Note: the PDK is modified. The flow below ran on ASAP7 with modified .lib files, in which the cells' delays, pin capacitances and power were randomly rescaled. The results are therefore not those of the original ASAP7. The other PDK files (.lef, .gds, wire RC) are unchanged.

--- config.mk ---
export PLATFORM = asap7
export DESIGN_NAME = cpu_addr_seq
export DESIGN_NICKNAME = d
export VERILOG_FILES = /design/src/rtl/cpu_addr_seq.sv
export SDC_FILE = /design/constraint.sdc
export NUM_CORES = 1
export LEC_CHECK = 0
export ABC_CLOCK_PERIOD_IN_PS = 250
export BC_NLDM_LIB_FILES = /design/modified/asap7sc7p5t_AO_RVT_FF_nldm_211120.lib /design/modified/asap7sc7p5t_INVBUF_RVT_FF_nldm_220122.lib /design/modified/asap7sc7p5t_OA_RVT_FF_nldm_211120.lib /design/modified/asap7sc7p5t_SIMPLE_RVT_FF_nldm_211120.lib /design/modified/asap7sc7p5t_SEQ_RVT_FF_nldm_220123.lib
export BUFFER_PORTS_ARGS = -buffer_cell BUFx2_ASAP7_75t_R
export CAP_MARGIN = 20
export CORE_UTILIZATION = 40
export CORNER = BC
export CTS_CLUSTER_SIZE = 30
export DETAILED_ROUTE_END_ITERATION = 10
export SETUP_SLACK_MARGIN = 15.0
export SLEW_MARGIN = 20
export SYNTH_ARGS = -nofsm -noshare
export SYNTH_HDL_FRONTEND = slang
export SYNTH_SLANG_ARGS = --single-unit
--- constraint.sdc ---
# times in ps, capacitances in fF
create_clock -name clk -period 250 [get_ports clk]
set_input_delay 25 -clock clk [delete_from_list [all_inputs] [get_ports clk]]
set_output_delay 25 -clock clk [all_outputs]
set_load 10 [all_outputs]
--- src/rtl/cpu_addr_seq.sv ---
// 6502-style per-instruction bus sequencer: owns PC, fetches opcodes,
// and walks the addressing-mode cycles to form the effective address.
`ifndef ADR_IMPL
`define ADR_IMPL      5'd0
`define ADR_ACCUM     5'd1
`define ADR_IMM       5'd2
`define ADR_ZPG       5'd3
`define ADR_ZPG_X_Y   5'd4
`define ADR_ABS       5'd5
`define ADR_ABS_X_Y   5'd6
`define ADR_ZPG_X_IND 5'd7
`define ADR_ZPG_IND_Y 5'd8
`define ADR_REL       5'd9
`define ADR_ABS_JMP   5'd10
`define ADR_INVAL     5'd31
`define ADR_INDEX_Y   1'b1
`endif

module cpu_addr_seq #(
  parameter logic [15:0] RST_VEC = 16'hFFFC
) (
  input  logic        clk,
  input  logic        rst_n,
  input  logic        rdy,
  input  logic [4:0]  adr_mode,
  input  logic        index,
  input  logic        to_mem,
  input  logic        branch_taken,
  input  logic [7:0]  reg_x,
  input  logic [7:0]  reg_y,
  input  logic [7:0]  data_in,
  output logic [15:0] addr,
  output logic        rw,
  output logic        sync,
  output logic        ir_load,
  output logic        exec,
  output logic [7:0]  operand,
  output logic [15:0] pc,
  output logic        inval
);

  typedef enum logic [3:0] {
    VEC_LO, VEC_HI, FETCH, T1, IDX, PLO, PHI,
    ADH, FIX, EXEC, BR, BFIX, TRAP
  } state_t;

  state_t      state, state_n;
  logic [15:0] pc_n;
  logic [7:0]  operand_n;
  logic [7:0]  base, base_n;
  logic [7:0]  lo, lo_n;
  logic [7:0]  hi, hi_n;
  logic        c, c_n;
  logic        inval_q, inval_n;
  logic [7:0]  idx;
  logic [8:0]  sum;
  logic        mode_ok;

  assign idx = (index == `ADR_INDEX_Y) ? reg_y : reg_x;

  always_comb begin
    mode_ok = 1'b1;
    case (adr_mode)
      `ADR_IMPL, `ADR_ACCUM, `ADR_IMM, `ADR_ZPG,
      `ADR_ZPG_X_Y, `ADR_ABS, `ADR_ABS_X_Y,
      `ADR_ZPG_X_IND, `ADR_ZPG_IND_Y, `ADR_REL,
      `ADR_ABS_JMP: mode_ok = 1'b1;
      default:      mode_ok = 1'b0;
    endcase
  end

  assign inval = inval_q | (state == T1 && !mode_ok);

  always_ff @(posedge clk or negedge rst_n) begin
    if (!rst_n) begin
      state   <= VEC_LO;
      pc      <= 16'h0000;
      operand <= 8'h00;
      base    <= 8'h00;
      lo      <= 8'h00;
      hi      <= 8'h00;
      c       <= 1'b0;
      inval_q <= 1'b0;
    end else if (rdy) begin
      state   <= state_n;
      pc      <= pc_n;
      operand <= operand_n;
      base    <= base_n;
      lo      <= lo_n;
      hi      <= hi_n;
      c       <= c_n;
      inval_q <= inval_n;
    end
  end

  always_comb begin
    state_n   = state;
    pc_n      = pc;
    operand_n = operand;
    base_n    = base;
    lo_n      = lo;
    hi_n      = hi;
    c_n       = c;
    inval_n   = inval_q;
    sum       = 9'd0;
    addr      = pc;
    rw        = 1'b1;
    sync      = 1'b0;
    ir_load   = 1'b0;
    exec      = 1'b0;
    unique case (state)
      VEC_LO: begin
        addr    = RST_VEC;
        pc_n    = {pc[15:8], data_in};
        state_n = VEC_HI;
      end
      VEC_HI: begin
        addr    = RST_VEC + 16'd1;
        pc_n    = {data_in, pc[7:0]};
        state_n = FETCH;
      end
      FETCH: begin
        sync    = 1'b1;
        ir_load = 1'b1;
        pc_n    = pc + 16'd1;
        state_n = T1;
      end
      T1: begin
        // zero-page modes start with hi=0 so EXEC can always use {hi,lo}
        operand_n = data_in;
        base_n    = data_in;
        lo_n      = data_in;
        hi_n      = 8'h00;
        pc_n      = pc + 16'd1;
        case (adr_mode)
          `ADR_IMPL, `ADR_ACCUM: begin
            operand_n = operand;
            base_n    = base;
            lo_n      = lo;
            hi_n      = hi;
            pc_n      = pc;
            exec      = 1'b1;
            state_n   = FETCH;
          end
          `ADR_IMM: begin
            exec    = 1'b1;
            state_n = FETCH;
          end
          `ADR_ZPG:       state_n = EXEC;
          `ADR_ZPG_X_Y:   state_n = IDX;
          `ADR_ZPG_X_IND: state_n = IDX;
          `ADR_ZPG_IND_Y: state_n = PLO;
          `ADR_ABS, `ADR_ABS_X_Y, `ADR_ABS_JMP:
            state_n = ADH;
          `ADR_REL: state_n = branch_taken ? BR : FETCH;
          default: begin
            operand_n = operand;
            base_n    = base;
            lo_n      = lo;
            hi_n      = hi;
            pc_n      = pc;
            inval_n   = 1'b1;
            state_n   = TRAP;
          end
        endcase
      end
      IDX: begin
        addr    = {8'h00, operand};
        base_n  = operand + idx;
        lo_n    = operand + idx;
        hi_n    = 8'h00;
        state_n = (adr_mode == `ADR_ZPG_X_IND) ? PLO : EXEC;
      end
      PLO: begin
        addr    = {8'h00, base};
        lo_n    = data_in;
        state_n = PHI;
      end
      PHI: begin
        addr    = {8'h00, base + 8'd1};
        hi_n    = data_in;
        state_n = EXEC;
        if (adr_mode == `ADR_ZPG_IND_Y) begin
          sum     = {1'b0, lo} + {1'b0, idx};
          lo_n    = sum[7:0];
          c_n     = sum[8];
          state_n = (sum[8] || to_mem) ? FIX : EXEC;
        end
      end
      ADH: begin
        hi_n    = data_in;
        lo_n    = operand;
        pc_n    = pc + 16'd1;
        state_n = EXEC;
        if (adr_mode == `ADR_ABS_JMP) begin
          pc_n    = {data_in, operand};
          state_n = FETCH;
        end else if (adr_mode == `ADR_ABS_X_Y) begin
          sum     = {1'b0, operand} + {1'b0, idx};
          lo_n    = sum[7:0];
          c_n     = sum[8];
          state_n = (sum[8] || to_mem) ? FIX : EXEC;
        end
      end
      FIX: begin
        addr    = {hi, lo};
        hi_n    = hi + {7'd0, c};
        state_n = EXEC;
      end
      EXEC: begin
        addr    = {hi, lo};
        rw      = ~to_mem;
        exec    = 1'b1;
        state_n = FETCH;
      end
      BR: begin
        // high byte moves only when carry disagrees with offset sign
        sum     = {1'b0, pc[7:0]} + {1'b0, operand};
        pc_n    = {pc[15:8], sum[7:0]};
        state_n = (sum[8] != operand[7]) ? BFIX : FETCH;
      end
      BFIX: begin
        pc_n[15:8] = operand[7] ? pc[15:8] - 8'd1
                                : pc[15:8] + 8'd1;
        state_n    = FETCH;
      end
      TRAP: begin
        state_n = TRAP;
      end
      default: state_n = TRAP;
    endcase
  end

endmodule

--- asap7_excerpts/config.mk ---
# From asap7/config.mk (excerpt)
# A value set with ?= is a default, which the design's own settings replace.
export DONT_USE_CELLS          = *x1p*_ASAP7* *xp*_ASAP7*
export DONT_USE_CELLS          += SDF* ICG*
export IO_PLACER_H             ?= M4
export IO_PLACER_V             ?= M5
export PLACE_DENSITY ?= 0.60
export MIN_ROUTING_LAYER       ?= M2
export MIN_CLK_ROUTING_LAYER   ?= M4
export MAX_ROUTING_LAYER       ?= M7
--- asap7_excerpts/tech.lef ---
# From asap7/lef/asap7_tech_1x_201209.lef (excerpt)
LAYER M1
  TYPE ROUTING ;
  DIRECTION VERTICAL ;
  PITCH 0.036 ;
  WIDTH 0.018 ;
END M1
LAYER M2
  TYPE ROUTING ;
  DIRECTION HORIZONTAL ;
  WIDTH 0.018 ;
  PITCH 0.045 0.036 ;
END M2
LAYER M3
  TYPE ROUTING ;
  DIRECTION VERTICAL ;
  PITCH 0.036 ;
  WIDTH 0.018 ;
END M3
LAYER M4
  TYPE ROUTING ;
  DIRECTION HORIZONTAL ;
  PITCH 0.048 ;
  WIDTH 0.024 ;
END M4
LAYER M5
  TYPE ROUTING ;
  DIRECTION VERTICAL ;
  PITCH 0.048 ;
  WIDTH 0.024 ;
END M5
LAYER M6
  TYPE ROUTING ;
  DIRECTION HORIZONTAL ;
  PITCH 0.064 ;
  WIDTH 0.032 ;
END M6
LAYER M7
  TYPE ROUTING ;
  DIRECTION VERTICAL ;
  PITCH 0.064 ;
  WIDTH 0.032 ;
  TYPE ROUTING ;
  DIRECTION VERTICAL ;
END M7
# From asap7/lef/asap7sc7p5t_28_R_1x_220121a.lef (excerpt)
SITE asap7sc7p5t
  CLASS CORE ;
  SIZE 0.054 BY 0.270 ;
END asap7sc7p5t
--- asap7_excerpts/setRC.tcl ---
# From asap7/setRC.tcl (excerpt)
# kohm/um and fF/um, for estimates until the routed wires are extracted.
set_layer_rc -layer M2 -resistance 4.62311E-02 -capacitance 1.84542E-01
set_layer_rc -layer M3 -resistance 3.63251E-02 -capacitance 1.53955E-01
set_layer_rc -layer M4 -resistance 2.03083E-02 -capacitance 1.89434E-01
set_layer_rc -layer M5 -resistance 1.93005E-02 -capacitance 1.71593E-01
set_layer_rc -layer M6 -resistance 1.18619E-02 -capacitance 1.76146E-01
set_layer_rc -layer M7 -resistance 1.25311E-02 -capacitance 1.47030E-01
set_wire_rc -signal -resistance 3.23151E-02 -capacitance 1.73323E-01
set_wire_rc -clock -resistance 5.13971E-02 -capacitance 1.44549E-01
--- asap7_excerpts/modified/cells.lib ---
/* Modified .lib (not the original ASAP7 values) */
/* Excerpt of the modified library that the flow read. It holds, for a selection of cell families,
   the type with the most instances after synthesis (run 1). Some cells of the worst setup path
   after synthesis (run 1) are included. Some of that path's arcs have their delay table, with only
   the index points near the path's slews and loads. Where several tables fit an arc's edges, the
   slowest sets its delay; tables that set no delay on this path are left out. Further tables are
   examples, with their first few index points only. Units and nominal conditions, the same in each
   file, are given once. Everything else is left out. */
/* /design/modified/asap7sc7p5t_AO_RVT_FF_nldm_211120.lib (modified) */
library (asap7sc7p5t_AO_RVT_FF_nldm_211120) {
  delay_model : table_lookup;
  capacitive_load_unit (1,ff);
  leakage_power_unit : "1pW";
  time_unit : "1ps";
  voltage_unit : "1V";
  nom_voltage : 0.77;
  lu_table_template (delay_template_7x7_x1) {
    variable_1 : input_net_transition;
    variable_2 : total_output_net_capacitance;
  }
  power_lut_template (power_template_7x7_x1) {
    variable_1 : input_transition_time;
    variable_2 : total_output_net_capacitance;
  }
  cell (AO21x1_ASAP7_75t_R) {
    area : 0.08748;
    leakage_power () {
      value : 68.0725;
    }
    pin (Y) {
      direction : output;
      function : "(A1 * A2) + (B)";
      internal_power () {
        related_pin : "B";
        when : "(!A1 * !A2)";
        rise_power (power_template_7x7_x1) {
          index_1 ("5, 10, 20");
          index_2 ("0.72, 1.44, 2.88");
          values ( \
            "0.169406, 0.177375, 0.184287", \
            "0.161272, 0.167829, 0.174983", \
            "0.156509, 0.162453, 0.170008" \
          );
        }
      }
    }
    pin (A1) {
      direction : input;
      capacitance : 0.651008;
      rise_capacitance : 0.651008;
      fall_capacitance : 0.642177;
    }
    pin (A2) {
      direction : input;
      capacitance : 0.665882;
      rise_capacitance : 0.665882;
      fall_capacitance : 0.665701;
    }
    pin (B) {
      direction : input;
      capacitance : 0.666186;
      rise_capacitance : 0.658159;
      fall_capacitance : 0.666186;
    }
  }
  cell (AO221x1_ASAP7_75t_R) {
    area : 0.1458;
    pin (Y) {
      direction : output;
      function : "(A1 * A2) + (B1 * B2) + (C)";
      timing () {
        related_pin : "C";
        timing_sense : positive_unate;
        timing_type : combinational;
        when : "(A1 * !A2 * B1 * !B2)";
        cell_fall (delay_template_7x7_x1) {
          index_1 ("5, 10");
          index_2 ("0.72, 1.44");
          values ( \
            "21.3981, 24.0151", \
            "22.5452, 25.1717" \
          );
        }
      }
    }
    pin (A1) {
      direction : input;
      capacitance : 0.550618;
      rise_capacitance : 0.542724;
      fall_capacitance : 0.550618;
    }
    pin (A2) {
      direction : input;
      capacitance : 0.514723;
      rise_capacitance : 0.511736;
      fall_capacitance : 0.514723;
    }
    pin (B1) {
      direction : input;
      capacitance : 0.598957;
      rise_capacitance : 0.598942;
      fall_capacitance : 0.598957;
    }
    pin (B2) {
      direction : input;
      capacitance : 0.564465;
      rise_capacitance : 0.564465;
      fall_capacitance : 0.559137;
    }
    pin (C) {
      direction : input;
      capacitance : 0.561133;
      rise_capacitance : 0.553022;
      fall_capacitance : 0.561133;
    }
  }
}
/* /design/modified/asap7sc7p5t_INVBUF_RVT_FF_nldm_220122.lib (modified) */
library (asap7sc7p5t_INVBUF_RVT_FF_nldm_211120) {
  lu_table_template (delay_template_7x7_x1) {
    variable_1 : input_net_transition;
    variable_2 : total_output_net_capacitance;
  }
  cell (BUFx2_ASAP7_75t_R) {
    area : 0.0729;
    leakage_power () {
      value : 76.5412;
    }
    pin (Y) {
      direction : output;
      function : "A";
      timing () {
        related_pin : "A";
        timing_sense : positive_unate;
        timing_type : combinational;
        cell_fall (delay_template_7x7_x1) {
          index_1 ("5, 10");
          index_2 ("5.76, 11.52");
          values ( \
            "13.5947, 18.4541", \
            "14.7219, 19.5798" \
          );
        }
      }
    }
    pin (A) {
      direction : input;
      capacitance : 0.496256;
      rise_capacitance : 0.496256;
      fall_capacitance : 0.495967;
    }
  }
  cell (INVx1_ASAP7_75t_R) {
    area : 0.04374;
    leakage_power () {
      value : 17.9389;
    }
    pin (Y) {
      direction : output;
      function : "!A";
      timing () {
        related_pin : "A";
        timing_sense : negative_unate;
        timing_type : combinational;
        cell_rise (delay_template_7x7_x1) {
          index_1 ("10, 20, 40");
          index_2 ("5.76, 11.52, 23.04, 46.08");
          values ( \
            "12.5164, 21.8671, 40.5363, 77.9445", \
            "14.6803, 24.0013, 42.627, 80.0153", \
            "18.9773, 28.446, 47.1462, 84.3262" \
          );
        }
      }
    }
    pin (A) {
      direction : input;
      capacitance : 0.642693;
      rise_capacitance : 0.642657;
      fall_capacitance : 0.642693;
    }
  }
}
/* /design/modified/asap7sc7p5t_OA_RVT_FF_nldm_211120.lib (modified) */
library (asap7sc7p5t_OA_RVT_FF_nldm_211120) {
  lu_table_template (delay_template_7x7_x1) {
    variable_1 : input_net_transition;
    variable_2 : total_output_net_capacitance;
  }
  cell (OA21x2_ASAP7_75t_R) {
    area : 0.10206;
    leakage_power () {
      value : 97.0823;
    }
    pin (Y) {
      direction : output;
      function : "(A1 * B) + (A2 * B)";
      timing () {
        related_pin : "A2";
        timing_sense : positive_unate;
        timing_type : combinational;
        cell_fall (delay_template_7x7_x1) {
          index_1 ("5, 10");
          index_2 ("1.44, 2.88, 5.76");
          values ( \
            "12.4992, 14.3381, 17.3896", \
            "13.533, 15.3342, 18.3829" \
          );
        }
      }
    }
    pin (A1) {
      direction : input;
      capacitance : 0.525603;
      rise_capacitance : 0.518602;
      fall_capacitance : 0.525603;
    }
    pin (A2) {
      direction : input;
      capacitance : 0.551216;
      rise_capacitance : 0.551216;
      fall_capacitance : 0.551158;
    }
    pin (B) {
      direction : input;
      capacitance : 0.540873;
      rise_capacitance : 0.540873;
      fall_capacitance : 0.534864;
    }
  }
}
/* /design/modified/asap7sc7p5t_SIMPLE_RVT_FF_nldm_211120.lib (modified) */
library (asap7sc7p5t_SIMPLE_RVT_FF_nldm_250407) {
  lu_table_template (delay_template_7x7) {
    variable_1 : input_net_transition;
    variable_2 : total_output_net_capacitance;
  }
  power_lut_template (power_template_7x7) {
    variable_1 : input_transition_time;
    variable_2 : total_output_net_capacitance;
  }
  cell (AND2x2_ASAP7_75t_R) {
    area : 0.08748;
    cell_leakage_power : 42.9531;
    leakage_power () {
      value : 42.9531;
    }
    pin (Y) {
      direction : output;
      function : "(A * B)";
      timing () {
        related_pin : "B";
        timing_sense : positive_unate;
        timing_type : combinational;
        cell_rise (delay_template_7x7) {
          index_1 ("5, 10");
          index_2 ("1.44, 2.88");
          values ( \
            "14.6981, 17.2346", \
            "16.1675, 18.693" \
          );
        }
      }
    }
    pin (A) {
      direction : input;
      capacitance : 0.486353;
      rise_capacitance : 0.486353;
      fall_capacitance : 0.476643;
    }
    pin (B) {
      direction : input;
      capacitance : 0.496229;
      rise_capacitance : 0.49548;
      fall_capacitance : 0.496229;
    }
  }
  cell (MAJx2_ASAP7_75t_R) {
    area : 0.13122;
    cell_leakage_power : 100.611;
    leakage_power () {
      value : 100.611;
    }
    pin (Y) {
      direction : output;
      function : "(A * B) + (A * C) + (B * C)";
      timing () {
        related_pin : "A";
        timing_sense : positive_unate;
        timing_type : combinational;
        cell_rise (delay_template_7x7) {
          index_1 ("5, 10, 20");
          index_2 ("1.44, 2.88, 5.76");
          values ( \
            "10.0475, 11.602, 14.2612", \
            "10.9207, 12.4728, 15.1256", \
            "12.6481, 14.1956, 16.8422" \
          );
        }
      }
    }
    pin (A) {
      direction : input;
      capacitance : 0.514869;
      rise_capacitance : 0.514869;
      fall_capacitance : 0.514631;
    }
    pin (B) {
      direction : input;
      capacitance : 0.975546;
      rise_capacitance : 0.966927;
      fall_capacitance : 0.975546;
    }
    pin (C) {
      direction : input;
      capacitance : 0.840107;
      rise_capacitance : 0.838118;
      fall_capacitance : 0.840107;
    }
  }
  cell (NAND2x1_ASAP7_75t_R) {
    area : 0.08748;
    cell_leakage_power : 32.13;
    leakage_power () {
      value : 32.13;
    }
    pin (Y) {
      direction : output;
      function : "(!A) + (!B)";
      timing () {
        related_pin : "A";
        timing_sense : negative_unate;
        timing_type : combinational;
        cell_rise (delay_template_7x7) {
          index_1 ("5, 10");
          index_2 ("0.72, 1.44");
          values ( \
            "8.99573, 11.3184", \
            "10.897, 13.2335" \
          );
        }
      }
    }
    pin (A) {
      direction : input;
      capacitance : 0.852394;
      rise_capacitance : 0.852394;
      fall_capacitance : 0.825795;
    }
    pin (B) {
      direction : input;
      capacitance : 0.853634;
      rise_capacitance : 0.852363;
      fall_capacitance : 0.853634;
    }
  }
  cell (NOR2x1_ASAP7_75t_R) {
    area : 0.08748;
    cell_leakage_power : 36.2396;
    leakage_power () {
      value : 36.2396;
    }
    pin (Y) {
      direction : output;
      function : "(!A * !B)";
      timing () {
        related_pin : "A";
        timing_sense : negative_unate;
        timing_type : combinational;
        cell_rise (delay_template_7x7) {
          index_1 ("5, 10");
          index_2 ("0.72, 1.44");
          values ( \
            "6.45256, 8.24906", \
            "7.61158, 9.46542" \
          );
        }
      }
    }
    pin (A) {
      direction : input;
      capacitance : 0.882446;
      rise_capacitance : 0.852728;
      fall_capacitance : 0.882446;
    }
    pin (B) {
      direction : input;
      capacitance : 0.894394;
      rise_capacitance : 0.894394;
      fall_capacitance : 0.892806;
    }
  }
  cell (OR3x1_ASAP7_75t_R) {
    area : 0.08748;
    cell_leakage_power : 48.0524;
    leakage_power () {
      value : 48.0524;
    }
    pin (Y) {
      direction : output;
      function : "(A) + (B) + (C)";
    }
    pin (A) {
      direction : input;
      capacitance : 0.62101;
      rise_capacitance : 0.62101;
      fall_capacitance : 0.619844;
    }
    pin (B) {
      direction : input;
      capacitance : 0.582528;
      rise_capacitance : 0.571387;
      fall_capacitance : 0.582528;
    }
    pin (C) {
      direction : input;
      capacitance : 0.613955;
      rise_capacitance : 0.601505;
      fall_capacitance : 0.613955;
    }
  }
  cell (OR3x4_ASAP7_75t_R) {
    area : 0.13122;
    pin (Y) {
      direction : output;
      function : "(A) + (B) + (C)";
      timing () {
        related_pin : "B";
        timing_sense : positive_unate;
        timing_type : combinational;
        cell_rise (delay_template_7x7) {
          index_1 ("5, 10");
          index_2 ("2.88, 5.76, 11.52");
          values ( \
            "10.3938, 12.0598, 14.9428", \
            "11.4628, 13.1279, 16.0116" \
          );
        }
      }
    }
    pin (A) {
      direction : input;
      capacitance : 0.621725;
      rise_capacitance : 0.621725;
      fall_capacitance : 0.620858;
    }
    pin (B) {
      direction : input;
      capacitance : 0.582645;
      rise_capacitance : 0.571265;
      fall_capacitance : 0.582645;
    }
    pin (C) {
      direction : input;
      capacitance : 0.61016;
      rise_capacitance : 0.598182;
      fall_capacitance : 0.61016;
    }
  }
  cell (TIEHIx1_ASAP7_75t_R) {
    area : 0.04374;
    cell_leakage_power : 0.354587;
    leakage_power () {
      value : 0.354587;
    }
    pin (H) {
      direction : output;
      function : "1";
    }
  }
  cell (XNOR2x2_ASAP7_75t_R) {
    area : 0.16038;
    cell_leakage_power : 121.948;
    leakage_power () {
      value : 121.948;
    }
    pin (Y) {
      direction : output;
      function : "(A * B) + (!A * !B)";
      timing () {
        related_pin : "A";
        timing_sense : negative_unate;
        timing_type : combinational;
        when : "!B";
        cell_fall (delay_template_7x7) {
          index_1 ("10, 20");
          index_2 ("1.44, 2.88");
          values ( \
            "17.058, 18.7587", \
            "18.634, 20.3272" \
          );
        }
      }
      internal_power () {
        related_pin : "B";
        rise_power (power_template_7x7) {
          index_1 ("5, 10");
          index_2 ("1.44, 2.88, 5.76");
          values ( \
            "1.55032, 1.57479, 1.59555", \
            "1.53551, 1.55852, 1.58055" \
          );
        }
      }
    }
    pin (A) {
      direction : input;
      capacitance : 1.158;
      rise_capacitance : 1.15114;
      fall_capacitance : 1.158;
    }
    pin (B) {
      direction : input;
      capacitance : 1.08534;
      rise_capacitance : 1.08534;
      fall_capacitance : 0.982492;
    }
  }
}
/* /design/modified/asap7sc7p5t_SEQ_RVT_FF_nldm_220123.lib (modified) */
library (asap7sc7p5t_SEQ_RVT_FF_nldm_220123) {
  lu_table_template (delay_template_7x7) {
    variable_1 : input_net_transition;
    variable_2 : total_output_net_capacitance;
  }
  power_lut_template (passive_power_template_7x1) {
    variable_1 : input_transition_time;
  }
  cell (DFFASRHQNx1_ASAP7_75t_R) {
    area : 0.37908;
    leakage_power () {
      value : 167.79;
    }
    pin (QN) {
      direction : output;
      function : "IQN";
      timing () {
        related_pin : "CLK";
        timing_sense : non_unate;
        timing_type : rising_edge;
        cell_fall (delay_template_7x7) {
          index_1 ("5, 10");
          index_2 ("0.72, 1.44, 2.88");
          values ( \
            "28.1222, 31.1393, 36.0026", \
            "29.302, 32.323, 37.1868" \
          );
        }
      }
    }
    pin (CLK) {
      direction : input;
      capacitance : 0.578625;
      rise_capacitance : 0.578625;
      fall_capacitance : 0.578402;
      internal_power () {
        when : "(!D * !RESETN * !SETN * !QN)";
        rise_power (passive_power_template_7x1) {
          index_1 ("5, 10");
          values ( \
            "0.357915, 0.352736" \
          );
        }
      }
    }
    pin (D) {
      direction : input;
      capacitance : 0.716943;
      rise_capacitance : 0.716943;
      fall_capacitance : 0.713588;
    }
    pin (RESETN) {
      direction : input;
      capacitance : 0.923345;
      rise_capacitance : 0.923345;
      fall_capacitance : 0.920348;
    }
    pin (SETN) {
      direction : input;
      capacitance : 1.33913;
      rise_capacitance : 1.33643;
      fall_capacitance : 1.33913;
    }
    ff (IQN,IQNN) {
      clear : "!SETN";
      clocked_on : "CLK";
      next_state : "!D";
      preset : "!RESETN";
    }
  }
}
Results with the modified .lib:
### Use of the excerpt's cells after synthesis (run 1)

Instances and area:

| library cell | count | total area (sq um) |
|---|---|---|
| AO21x1 | 89 | 7.786 |
| INVx1 | 78 | 3.412 |
| DFFASRHQNx1 | 54 | 20.470 |
| BUFx2 | 44 | 3.208 |
| XNOR2x2 | 37 | 5.934 |
| OR3x1 | 34 | 2.974 |
| OA21x2 | 33 | 3.368 |
| NOR2x1 | 33 | 2.887 |
| AND2x2 | 30 | 2.624 |
| NAND2x1 | 29 | 2.537 |
| AO221x1 | 22 | 3.208 |
| MAJx2 | 15 | 1.968 |
| OR3x4 | 1 | 0.131 |
| TIEHIx1 | 1 | 0.044 |
| other types (35) | 206 | 25.325 |
| total | 706 | 85.876 |

### Worst setup path after synthesis (run 1), arc by arc

No wires, ideal clock.

| start of the path | value |
|---|---|
| kind | flip-flop to flip-flop |
| launch clock arrival | 0.0 ps |

Arc by arc:

| library cell | timing arc | edges | input slew (ps) | fanout | output load (fF) | arc delay (ps) | output arrival (ps) |
|---|---|---|---|---|---|---|---|
| DFFASRHQNx1 | CLK to QN | rise to fall | 0.0 | 1 | 0.50 | 26.0 | 26.0 |
| BUFx2 | A to Y | fall to fall | 9.9 | 8 | 5.96 | 14.9 | 40.9 |
| INVx1 | A to Y | fall to rise | 12.4 | 5 | 12.27 | 23.6 | 64.5 |
| AND4x2 | A to Y | rise to rise | 46.0 | 1 | 0.57 | 31.8 | 96.3 |
| OR3x4 | B to Y | rise to rise | 9.8 | 2 | 1.71 | 10.7 | 107.1 |
| AND2x2 | B to Y | rise to rise | 5.5 | 2 | 2.44 | 16.6 | 123.7 |
| XNOR2x2 | A to Y | rise to fall | 11.5 | 2 | 1.05 | 16.8 | 140.5 |
| AND2x2 | B to Y | fall to fall | 5.0 | 2 | 1.23 | 13.7 | 154.2 |
| AO221x1 | C to Y | fall to fall | 6.9 | 1 | 0.56 | 21.3 | 175.5 |
| AO221x1 | C to Y | fall to fall | 8.2 | 1 | 0.55 | 21.5 | 197.0 |
| OA21x2 | A2 to Y | fall to fall | 8.7 | 1 | 0.71 | 12.4 | 209.4 |

| at the end point | value |
|---|---|
| data arrival time | 209.4 ps |
| required time | 246.3 ps |
| path slack | 36.9 ps |

Results with the modified .lib:
==> metrics.md, run 1 <==
| Metric | Value |
|---|---|
| MaxCap Viol Count | 0 |
| Remaining Overflow, GRT | 0 |
| Worst-Skew Late Latency | approximately 33 ps |
| Setup TNS | 0 ps |
| Die Height | 16.7 um |
| Count leader, synth | AO21x1 |
| Worst setup EP type | flop |
| Hold Slack | 8.97 ps |
| Htree depth | 2 |
| Vias post-DR | 7532 |
| Internal power | between 0.002 and 0.003 W |
| YS warnings | 1 |
| Power share of the clock group | 5.2% |
| TritonCTS Buffers | 5 |
| Final period util | about nine tenths |
| Top cells by count, synth | 89 x AO21x1, 78 x INVx1, 54 x DFFASRHQNx1 |
| Tmin final | 227 ps |
| Endpoints failing hold | 0 |
| IO buf count | 79 |
| Final setup vio count | 0 |
| Antenna diode count | 0 |
| Die W | between 15 and 20 um |
| CTS Buffer Depth | 2 |
| Max VDD drop | 10.5 mV |
| Layout Utilization | a little under half |
| Crit-path max FO | 9 |
| M3 routed WL | 1.10 mm |
| Post-Route WL | approximately 2.4 mm |
| Critical Path, Cell by Cell | INVx1 -> AND3x1 -> NAND2x1 -> AO21x1 -> NAND2x1 -> BUFx3 -> AND3x1 -> AO221x1 -> AO22x1 |
| CP max stage delay | 34 ps |
| Synth Area per Inst | between 0.1 and 0.15 um^2 |
| Drc violations | 0 |
| Post-route setup slack | 22.8 ps |
| LEAKAGE | 41.8 nW |
| RSZ-0062 raised after global routing | no |
| M2 wire length | 917 um |
| Setup WS pre-CTS | 21.9 ps |
| Area post-placement | 95.5 um^2 |
| Startpoint types | flop |
| Slew @ Worst Pin | 164 ps |
| Core Area | 209 um^2 |
| Synthesized flop and latch total | 54 |
| Top Ports | 80 |
| Worst hold path class | in2reg |
| Final instance area | a little under 100 um^2 |
| Combinational power share | between 70 and 80% |
| Drt first pass iters | 4 |
| CTS Root Cell | BUFx4 |
| First-pass GRT wire length | 3.62 mm |
| Starting Density | about two fifths |
| Async set-reset flop share out of synthesis | 100% |
| Share of cells above drive strength 1 | 37.1% |
| Critical path's top delay family | simple AND/OR/NAND/NOR gates |
| Global-route usage over all layers | approximately a tenth |
| DR vias/cell | just over 8 |
| Required time of the critical path | 273 ps |
| Net Sw Frac | 45.8% |
| Status | completed |
| WS Path Type | reg2reg |
| M4 Wirelength | about 270 um |
| TritonCTS Sinks | 54 |
| Unique masters post-synth | 49 |
| Yosys top cell by area | DFFASRHQNx1 |
| Area Overhead vs Synth | 13.5% |
| Die area | roughly 280 um^2 |
| DR iter-0 viols | 263 |
| Switch Pwr | 0.00221 W |
| Worst-path clk slew | 19 ps |
| Post-Syn Instances | around 710 |
| Detail Route Antenna Nets | 0 |
| CTS tree | done |
| Post-DP HPWL | 1.85 mm |
| Crit path DAT | around 250 ps |
| Cell area after synthesis | 85.9 um^2 |
| CP bufs+invs | 2 |
| PwrDens | 49400 nW/um^2 |
| Sequential element share of the synthesized area | 23.8% |
| Fin nets | ~870 |
| Max-slew headroom | a little under 50% |
| Skew final | between 3 and 4 ps |
| Fmax | 4400 MHz |
| Primary FF master, synth | DFFASRHQNx1 |
| DR WL/cell | 2.53 um |
| Top cells by area, synth | DFFASRHQNx1 24%, AO21x1 9.1%, XNOR2x2 6.9% |
| Register share of total power | 17.8% |
| Largest net degree at the start of global routing | 55 |
| Max Transition Viols Final | 0 |
| Share of the synthesized area in the top cell type | 23.8% |
| GPL Wtd Cong | approximately 0.61 |
| Rows | 53 |
| Slowest CP cell | DFFASRHQNx1 |
| Vias in the first global route | 6634 |
[through the flow]
| step | total power (W) | cells |
|---|---|---|
| floorplan | 0.00405 | 759 |
| global placement | 0.00448 | 924 |
| detailed placement | 0.00451 | 924 |
| CTS | 0.00477 | 932 |
| global route | 0.00495 | 936 |
| finish | 0.00482 | 936 |
[flip-flops by register name, summed over array words and instances (netlist names)]
name	flops
pc	16
hi	8
base	8
state	4
operand	8
c	1
lo	8
inval_q	1
[cells in the final DEF (no fill, tap or decap), types with 20 or more instances in the layout]
cell type / instances
BUFx2: 78
OA21x2: 33
BUFx3: 32
DFFASRHQNx1: 54
AO221x1: 22
AO21x1: 89
XNOR2x2: 37
NAND2x1: 28
AND3x1: 21
TIEHIx1: 54
INVx1: 78
AND2x2: 29
OA211x2: 20
OAI21x1: 22
AOI21x1: 23
NOR2x1: 33
OR3x1: 32
[layout make-up]
type | count | area, um^2
fill | 1099 | 111
multi-input combinational | 521 | 57.8
sequential | 54 | 20.5
timing repair buffer | 113 | 8.92
inverter | 80 | 3.53
tap | 106 | 3.09
tie | 54 | 2.36
clock buffer | 6 | 0.948
clock inverter | 2 | 0.394
[path summary, 6_finish.rpt]
path | from | to | slack (ps) | cells past startpoint
setup / recovery | state[2]$_DFFE_PN0P_ | pc[13]$_DFFE_PN0P_ | 23 | 9
hold / removal | rdy | state[1]$_DFFE_PN0P_ | 9 | 2
setup reg to reg | state[2]$_DFFE_PN0P_ | pc[13]$_DFFE_PN0P_ | 23 | 9
hold reg to reg | lo[6]$_DFFE_PN0P_ | lo[6]$_DFFE_PN0P_ | 35 | 1
max in group asynchronous | rst_n | pc[10]$_DFFE_PN0P_ | 195 | 1
min in group asynchronous | rst_n | lo[0]$_DFFE_PN0P_ | 20 | 1
[logic make-up after synthesis]
logic type	count (synthesis)	synth area share, %
AO/OA/AOI/OAI	266	35.2
XOR/XNOR	44	8.23
adder cells (fa/ha/maj)	20	3.48
buffers and inverters	130	9.03
flip-flops	54	23.8
other	1	0.0509
AND/OR/NAND/NOR	191	20.2
[layer usage]
metal,track usage (%),vias to the layer above,share of wire (%)
M4,2.40,86,11
M1,-,2713,-
M2,25.3,4094,39
M3,19.2,639,46
M6,0,0,0
M7,0,-,0
M5,2.48,0,3.3
[power by group through the flow]
stage          registers [W]  logic, W  clock network [W]
3_3_place_gp        0.000858   0.00362                  0
3_5_place_dp        0.000862   0.00365                  0
2_1_floorplan       0.000726   0.00333                  0
6_report            0.000859   0.00371           0.000250
5_1_grt             0.000874   0.00382           0.000261
4_1_cts             0.000853   0.00366           0.000252
[what timing repair did]
item,4_1_cts,5_1_grt
pin swaps,0,0
resized for setup,3,6
setup buffers,0,4
setup endpoints to repair,3,7
endpoints found under the hold margin,0,0
hold buffers,0,0
Note: power is estimated with default switching activity, not from simulation.
==> run 2, diff against run 1 <==
ABC_CLOCK_PERIOD_IN_PS = 210   (was 250)
CTS_BUF_LIST = BUFx8_ASAP7_75t_R   (was not set)
clock period = 210 ps   (was 250 ps; I/O delays follow)
Results with the modified .lib:
==> run 2 against run 1 <==
Compared with the run above: critical path depth up 1; via count up 4.8%; wire length up 6.0%; cell count up 8.5%; die area unchanged; combinational power up 36%; largest cell class unchanged; hold slack worse by 2.1 ps; cell area up 8.7%; non-clock buffer count up 81; clock skew down 0.63 ps; flip-flop and latch count unchanged.
==> metrics.md, run 2 (synthesized netlist as in run 1, its figures left out) <==
| Metric | Value |
|---|---|
| PwrDens | between 50000 and 60000 nW/um^2 |
| DR iter-0 viols | 289 |
| Max reg flops | 16 |
| Post-Route WL | 2.51 mm |
| WS Path Type | reg2reg |
| Most flops, register | pc |
| Switch Pwr | around 0.0027 W |
| Final setup vio count | 0 |
| Hold Buf Count CTS | 0 |
| Post-route setup slack | roughly 13 ps |
| CP startpoint | operand[0]$_DFFE_PN0P_ |
| Startpoint types | flop |
| CP most frequent cell | BUFx3 |
| CP bufs+invs | 3 |
| Remaining Overflow, GRT | 0 |
| Antenna diode count | 0 |
| CTS Buffer Depth | 2 |
| Commonest non-fill, non-tap cell in the layout | BUFx3 |
| Combinational power share | 80.8% |
| Worst-path clk slew | 13 ps |
| Area post-placement | around 100 um^2 |
| First-pass GRT wire length | 3.77 mm |
| Layout Utilization | 50.8% |
| RR Startpoint | operand[0]$_DFFE_PN0P_ |
| Crit-path max FO | 4 |
| Max VDD drop | between 10 and 15 mV |
| Hold Slack | 6.87 ps |
| RSZ-0062 raised after global routing | yes |
| Core Area | 209 um^2 |
| Rows | 53 |
| CP max stage delay | about 38 ps |
| Setup WS pre-CTS | -0.186 ps |
| LEAKAGE | around 49 nW |
| Detail Route Antenna Nets | 0 |
| Die area | 277 um^2 |
| Slew @ Worst Pin | 107 ps |
| Drt first pass iters | 4 |
| Top Ports | 80 |
| Area Overhead vs Synth | 23.3% |
| CTS Root Cell | BUFx8 |
| Final period util | 93.8% |
| Tmin final | 197 ps |
| Largest net degree at the start of global routing | 35 |
| Critical path's top delay family | compound AO/OA/AOI/OAI gates |
| MaxCap Viol Count | 0 |
| Status | completed |
| Worst setup EP type | flop |
| Drc violations | 0 |
| Register share of total power | 14.8% |
| Share of cells above drive strength 1 | 44.9% |
| Net Sw Frac | 43.9% |
| Die Height | approximately 17 um |
| Max Transition Viols Final | 0 |
| Fmax | 5080 MHz |
| TritonCTS Sinks | 54 |
| Vias in the first global route | 6896 |
| Post-DP HPWL | 1.95 mm |
| CTS tree | done |
| Critical Path, Cell by Cell | INVx2 -> AND4x2 -> OR3x4 -> AO31x2 -> BUFx3 -> AOI211x1 -> BUFx3 -> XNOR2x2 -> AO221x1 -> OA21x2 |
| Worst hold path class | in2async |
| Htree depth | 2 |
| GPL Wtd Cong | 0.613 |
| Internal power | 0.00349 W |
| DR WL/cell | around 2.5 um |
| Vias post-DR | between 7000 and 8000 |
| Max-slew headroom | 66.6% |
| Most frequent cells in the layout | 104 x BUFx3, 86 x AO21x1, 72 x BUFx2, 69 x INVx1 |
| Fin nets | 950 |
| Power share of the clock group | 4.4% |
| TritonCTS Buffers | 5 |
| Crit path DAT | 214 ps |
| IO buf count | between 70 and 80 |
| Global-route usage over all layers | roughly a tenth |
| Skew final | between 2 and 2.5 ps |
| DR vias/cell | between 7 and 8 |
| Starting Density | 41.2% |
| Final instance area | 106 um^2 |
| Worst-Skew Late Latency | 28 ps |
| Die W | around 17 um |
| Slowest CP cell | DFFASRHQNx1 |
| Endpoints failing hold | 0 |
| Required time of the critical path | roughly 230 ps |
-- run 2: layer usage --
metal  share of wire (%)  GRT usage (%)  wire (um)  vias up
M1                     -              -          -     2874
M2                    36           25.9        913     4281
M3                    48           20.5       1200      668
M4                    13           3.01        332       70
M5                   2.6           2.35         65        2
M6                     0              0          0        0
M7                     0              0          0        -
-- run 2: timing repair --
item,4_1_cts,5_1_grt
pin swaps,7,36
setup buffers,21,17
cloned,1,0
gates resized for setup,25,18
endpoints found under the setup margin,19,25
-- run 2: final cells by class --
| class | instances | area [um^2] |
|---|---|---|
| clock inverter | 2 | 0.146 |
| tap | 106 | 3.09 |
| multi-input combinational | 521 | 58.4 |
| inverter | 80 | 3.67 |
| timing repair buffer | 194 | 16.9 |
| fill | 1149 | 103 |
| tie | 54 | 2.36 |
| clock buffer | 5 | 0.875 |
| sequential | 54 | 20.5 |
-- run 2: worst register-to-register path: cells and delay by family, from the launching register on --
kind / cells / stage delay (ps)
xor+xnor: 1 / 14
simple gates: 2 / 37
buf+inv: 3 / 32
flops: 1 / 38
compound gates: 4 / 66
-- run 2: metrics by stage --
step	TNS [ps]	cells	total power (W)
after floorplan	0	759	0.00485
after global placement	0	970	0.00557
after detailed placement	-0.186	970	0.00561
after CTS	0	999	0.00608
after global routing	0	1016	0.00638
final	0	1016	0.00623
-- run 2: power groups by stage --
stage | Clock (W) | Combinational (W) | Sequential (W)
floorplan | 0 | 0.00399 | 0.000867
global placement | 0 | 0.00465 | 0.000921
detailed placement | 0 | 0.00468 | 0.000927
CTS | 0.000277 | 0.00488 | 0.000921
global route | 0.000286 | 0.00516 | 0.000937
finish | 0.000275 | 0.00503 | 0.000923
-- run 2: path summary, 6_finish.rpt --
check                                       endpoint  slack [ps]  depth (start not counted)
worst max-delay path               lo[5]$_DFFE_PN0P_          13                         10
worst min-delay path               lo[3]$_DFFE_PN0P_           7                          1
worst max register to register     lo[5]$_DFFE_PN0P_          13                         10
worst min register to register     lo[6]$_DFFE_PN0P_          34                          1
max in group asynchronous        base[1]$_DFFE_PN0P_         151                          2
min in group clk                state[1]$_DFFE_PN0P_          11                          2
==> run 3, diff against run 2 <==
CELL_PAD_IN_SITES_DETAIL_PLACEMENT = 1   (was not set)
CELL_PAD_IN_SITES_GLOBAL_PLACEMENT = 2   (was not set)
CORE_ASPECT_RATIO = 1.4   (was not set)
CORE_UTILIZATION = 39   (was 40)
PLACE_DENSITY_LB_ADDON = 0.1   (was not set)
Results with the modified .lib:
==> run 3 against run 2 <==
Compared with the run above: die area grew 2.6%; global-route usage grew 1.4 points; utilization shrank 0.45 points; first-iteration DRC count shrank 48%; flip-flop and latch count is the same; sequential power grew 1%; non-clock buffer count grew 10; critical endpoint is now state[3]$_DFFE_PN0P_.
==> metrics.md, run 3 (synthesized netlist as in run 1, its figures left out) <==
| Metric | Value |
|---|---|
| Critical Path, Cell by Cell | BUFx6f -> OR2x2 -> FAx1 -> FAx1 -> MAJx2 -> MAJx2 -> MAJx2 -> MAJx2 -> OR3x1 -> OAI21x1 -> AO21x1 -> OR4x1 -> OA21x2 |
| WS Path Type | reg2reg |
| Die W | between 10 and 15 um |
| Core Area | about 220 um^2 |
| Power share of the clock group | 4.6% |
| Hold Slack | 0.0746 ps |
| Vias post-DR | 7957 |
| Detail Route Antenna Nets | 0 |
| LEAKAGE | 50.3 nW |
| Starting Density | roughly two fifths |
| RSZ-0062 raised after global routing | yes |
| Layout Utilization | about half |
| Top Ports | 80 |
| Worst-path clk slew | 14 ps |
| Status | completed |
| Rows | 64 |
| M4 Wirelength | 210 um |
| Final setup vio count | 0 |
| CP most frequent cell | MAJx2 |
| Setup WS pre-CTS | -1.97 ps |
| FILL cells | 1582 |
| Slew @ Worst Pin | 91.7 ps |
| Worst-Skew Late Latency | 29 ps |
| Worst hold path class | in2async |
| Placed Cells | 994 |
| Fmax | roughly 5000 MHz |
| Post-route non-filler standard cell count | 1049 |
| Antenna diode count | 0 |
| Most frequent cells in the layout | 108 x BUFx3, 86 x AO21x1, 72 x BUFx2, 69 x INVx1 |
| Internal power | 0.00364 W |
| CTS tree | done |
| Required time of the critical path | 227 ps |
| Htree depth | 2 |
| CTS Root Cell | BUFx8 |
| PwrDens | 59600 nW/um^2 |
| Vias in the first global route | 7456 |
| Die Height | 19.6 um |
| Flop-to-flop setup slack | 10 ps |
| Share of cells above drive strength 1 | 45.8% |
| Global-route usage over all layers | 12.1% |
| Max-slew headroom | 71.3% |
| Hold Buf Count CTS | 0 |
| Slowest CP cell | DFFASRHQNx1 |
| Fin nets | 960 |
| CP max stage delay | 32 ps |
| Switch Pwr | 0.00283 W |
| Crit-path max FO | 5 |
| M2 wire length | 971 um |
| Endpoints failing hold | 0 |
| Post-Route WL | 2.91 mm |
| Register share of total power | between 10 and 15% |
| Max Transition Viols Final | 0 |
| First-pass GRT wire length | 4.21 mm |
| TritonCTS Sinks | 54 |
| Startpoint types | flop |
| DR iter-0 viols | 150 |
| M3 routed WL | 1.66 mm |
| Largest net degree at the start of global routing | 29 |
| CTS Buffer Depth | 2 |
| Post-route setup slack | 10.4 ps |
| Drc violations | 0 |
| Tot Pwr | ~0.0065 W |
| Post-DP HPWL | 2.23 mm |
| Tmin final | between 150 and 200 ps |
| Skew final | 2.82 ps |
| Area Overhead vs Synth | 26.3% |
| MaxCap Viol Count | 0 |
| Die area | 284 um^2 |
| Final period util | a little over nine tenths |
| Worst r2r path cells | 13 |
| Most flops, register | pc |
| TritonCTS Buffers | 5 |
| Drt first pass iters | 4 |
| Combinational power share | 81.0% |
| Net Sw Frac | 43.7% |
| DR WL/cell | 2.77 um |
| Max reg flops | 16 |
| Max VDD drop | 10.3 mV |
| DR vias/cell | 7.59 |
| Crit path DAT | 216 ps |
| Remaining Overflow, GRT | 0 |
| Worst setup EP type | flop |
| IO buf count | 79 |
| Commonest non-fill, non-tap cell in the layout | BUFx3 |
| GPL Wtd Cong | 0.593 |
==> run 3: changes by cell type in the layout (fill, tap and decap cells not counted), moves of 2 or more <==
cell,delta
OR2x6,+2
OR2x2,-2
BUFx3,+4
BUFx6f,+7
==> run 3: stage by stage <==
| step | area [um^2] | TNS (ps) |
|---|---|---|
| finish | 108 | 0 |
| global placement | 101 | 0 |
| CTS | 105 | 0 |
| global route | 108 | 0 |
| floorplan | 88.8 | 0 |
| detailed placement | 101 | -3.18 |
==> run 3: path summary, 6_finish.rpt <==
kind	startpoint	end
min reg2reg	lo[6]$_DFFE_PN0P_	lo[6]$_DFFE_PN0P_
min	rst_n	pc[12]$_DFFE_PN0P_
min in group clk	rdy	inval_q$_DFFE_PN0P_
max	operand[0]$_DFFE_PN0P_	state[3]$_DFFE_PN0P_
max reg2reg	operand[0]$_DFFE_PN0P_	state[3]$_DFFE_PN0P_
max in group asynchronous	rst_n	operand[1]$_DFFE_PN0P_
==> run 3: cell type report <==
class	instances	area [um^2]	share of cell area [%]
tap	128	3.73	3.44
clock buffer	5	0.875	0.807
sequential	54	20.5	18.9
inverter	80	3.67	3.39
tie	54	2.36	2.18
multi-input combinational	521	58.7	54.1
clock inverter	3	0.481	0.444
timing repair buffer	204	18.1	16.7
==> run 3: routing by layer <==
layer / part of all wire (%) / global-route usage (%)
M2: 33 / 23.7
M3: 57 / 29.3
M4: 7.2 / 1.97
M5: 2.1 / 2.25
M6: 0 / 0
M7: 0 / 0
==> run 3: critical path, delay by kind of cell, from the launching register on <==
kind,cells,cell delay [ps]
adders and majority gates,6,73
and+or+nand+nor,3,35
AOI/OAI and AO/OA,3,33
DFF,1,32
buffers and inverters,1,12
==> run 3: power groups by stage <==
stage / clock (W) / sequential (W) / combinational, W
floorplan: 0 / 0.000867 / 0.00399
global placement: 0 / 0.000958 / 0.00468
detailed placement: 0 / 0.000961 / 0.00471
CTS: 0.000298 / 0.000946 / 0.00497
global route: 0.000309 / 0.000946 / 0.00537
finish: 0.000300 / 0.000932 / 0.00524
==> run 3: timing repair <==
item	CTS	global route
gates cloned	0	1
setup buffers	25	21
pin swaps	14	40
hold endpoints to repair	0	0
endpoints found under the setup margin	24	21
gates resized for setup	26	31
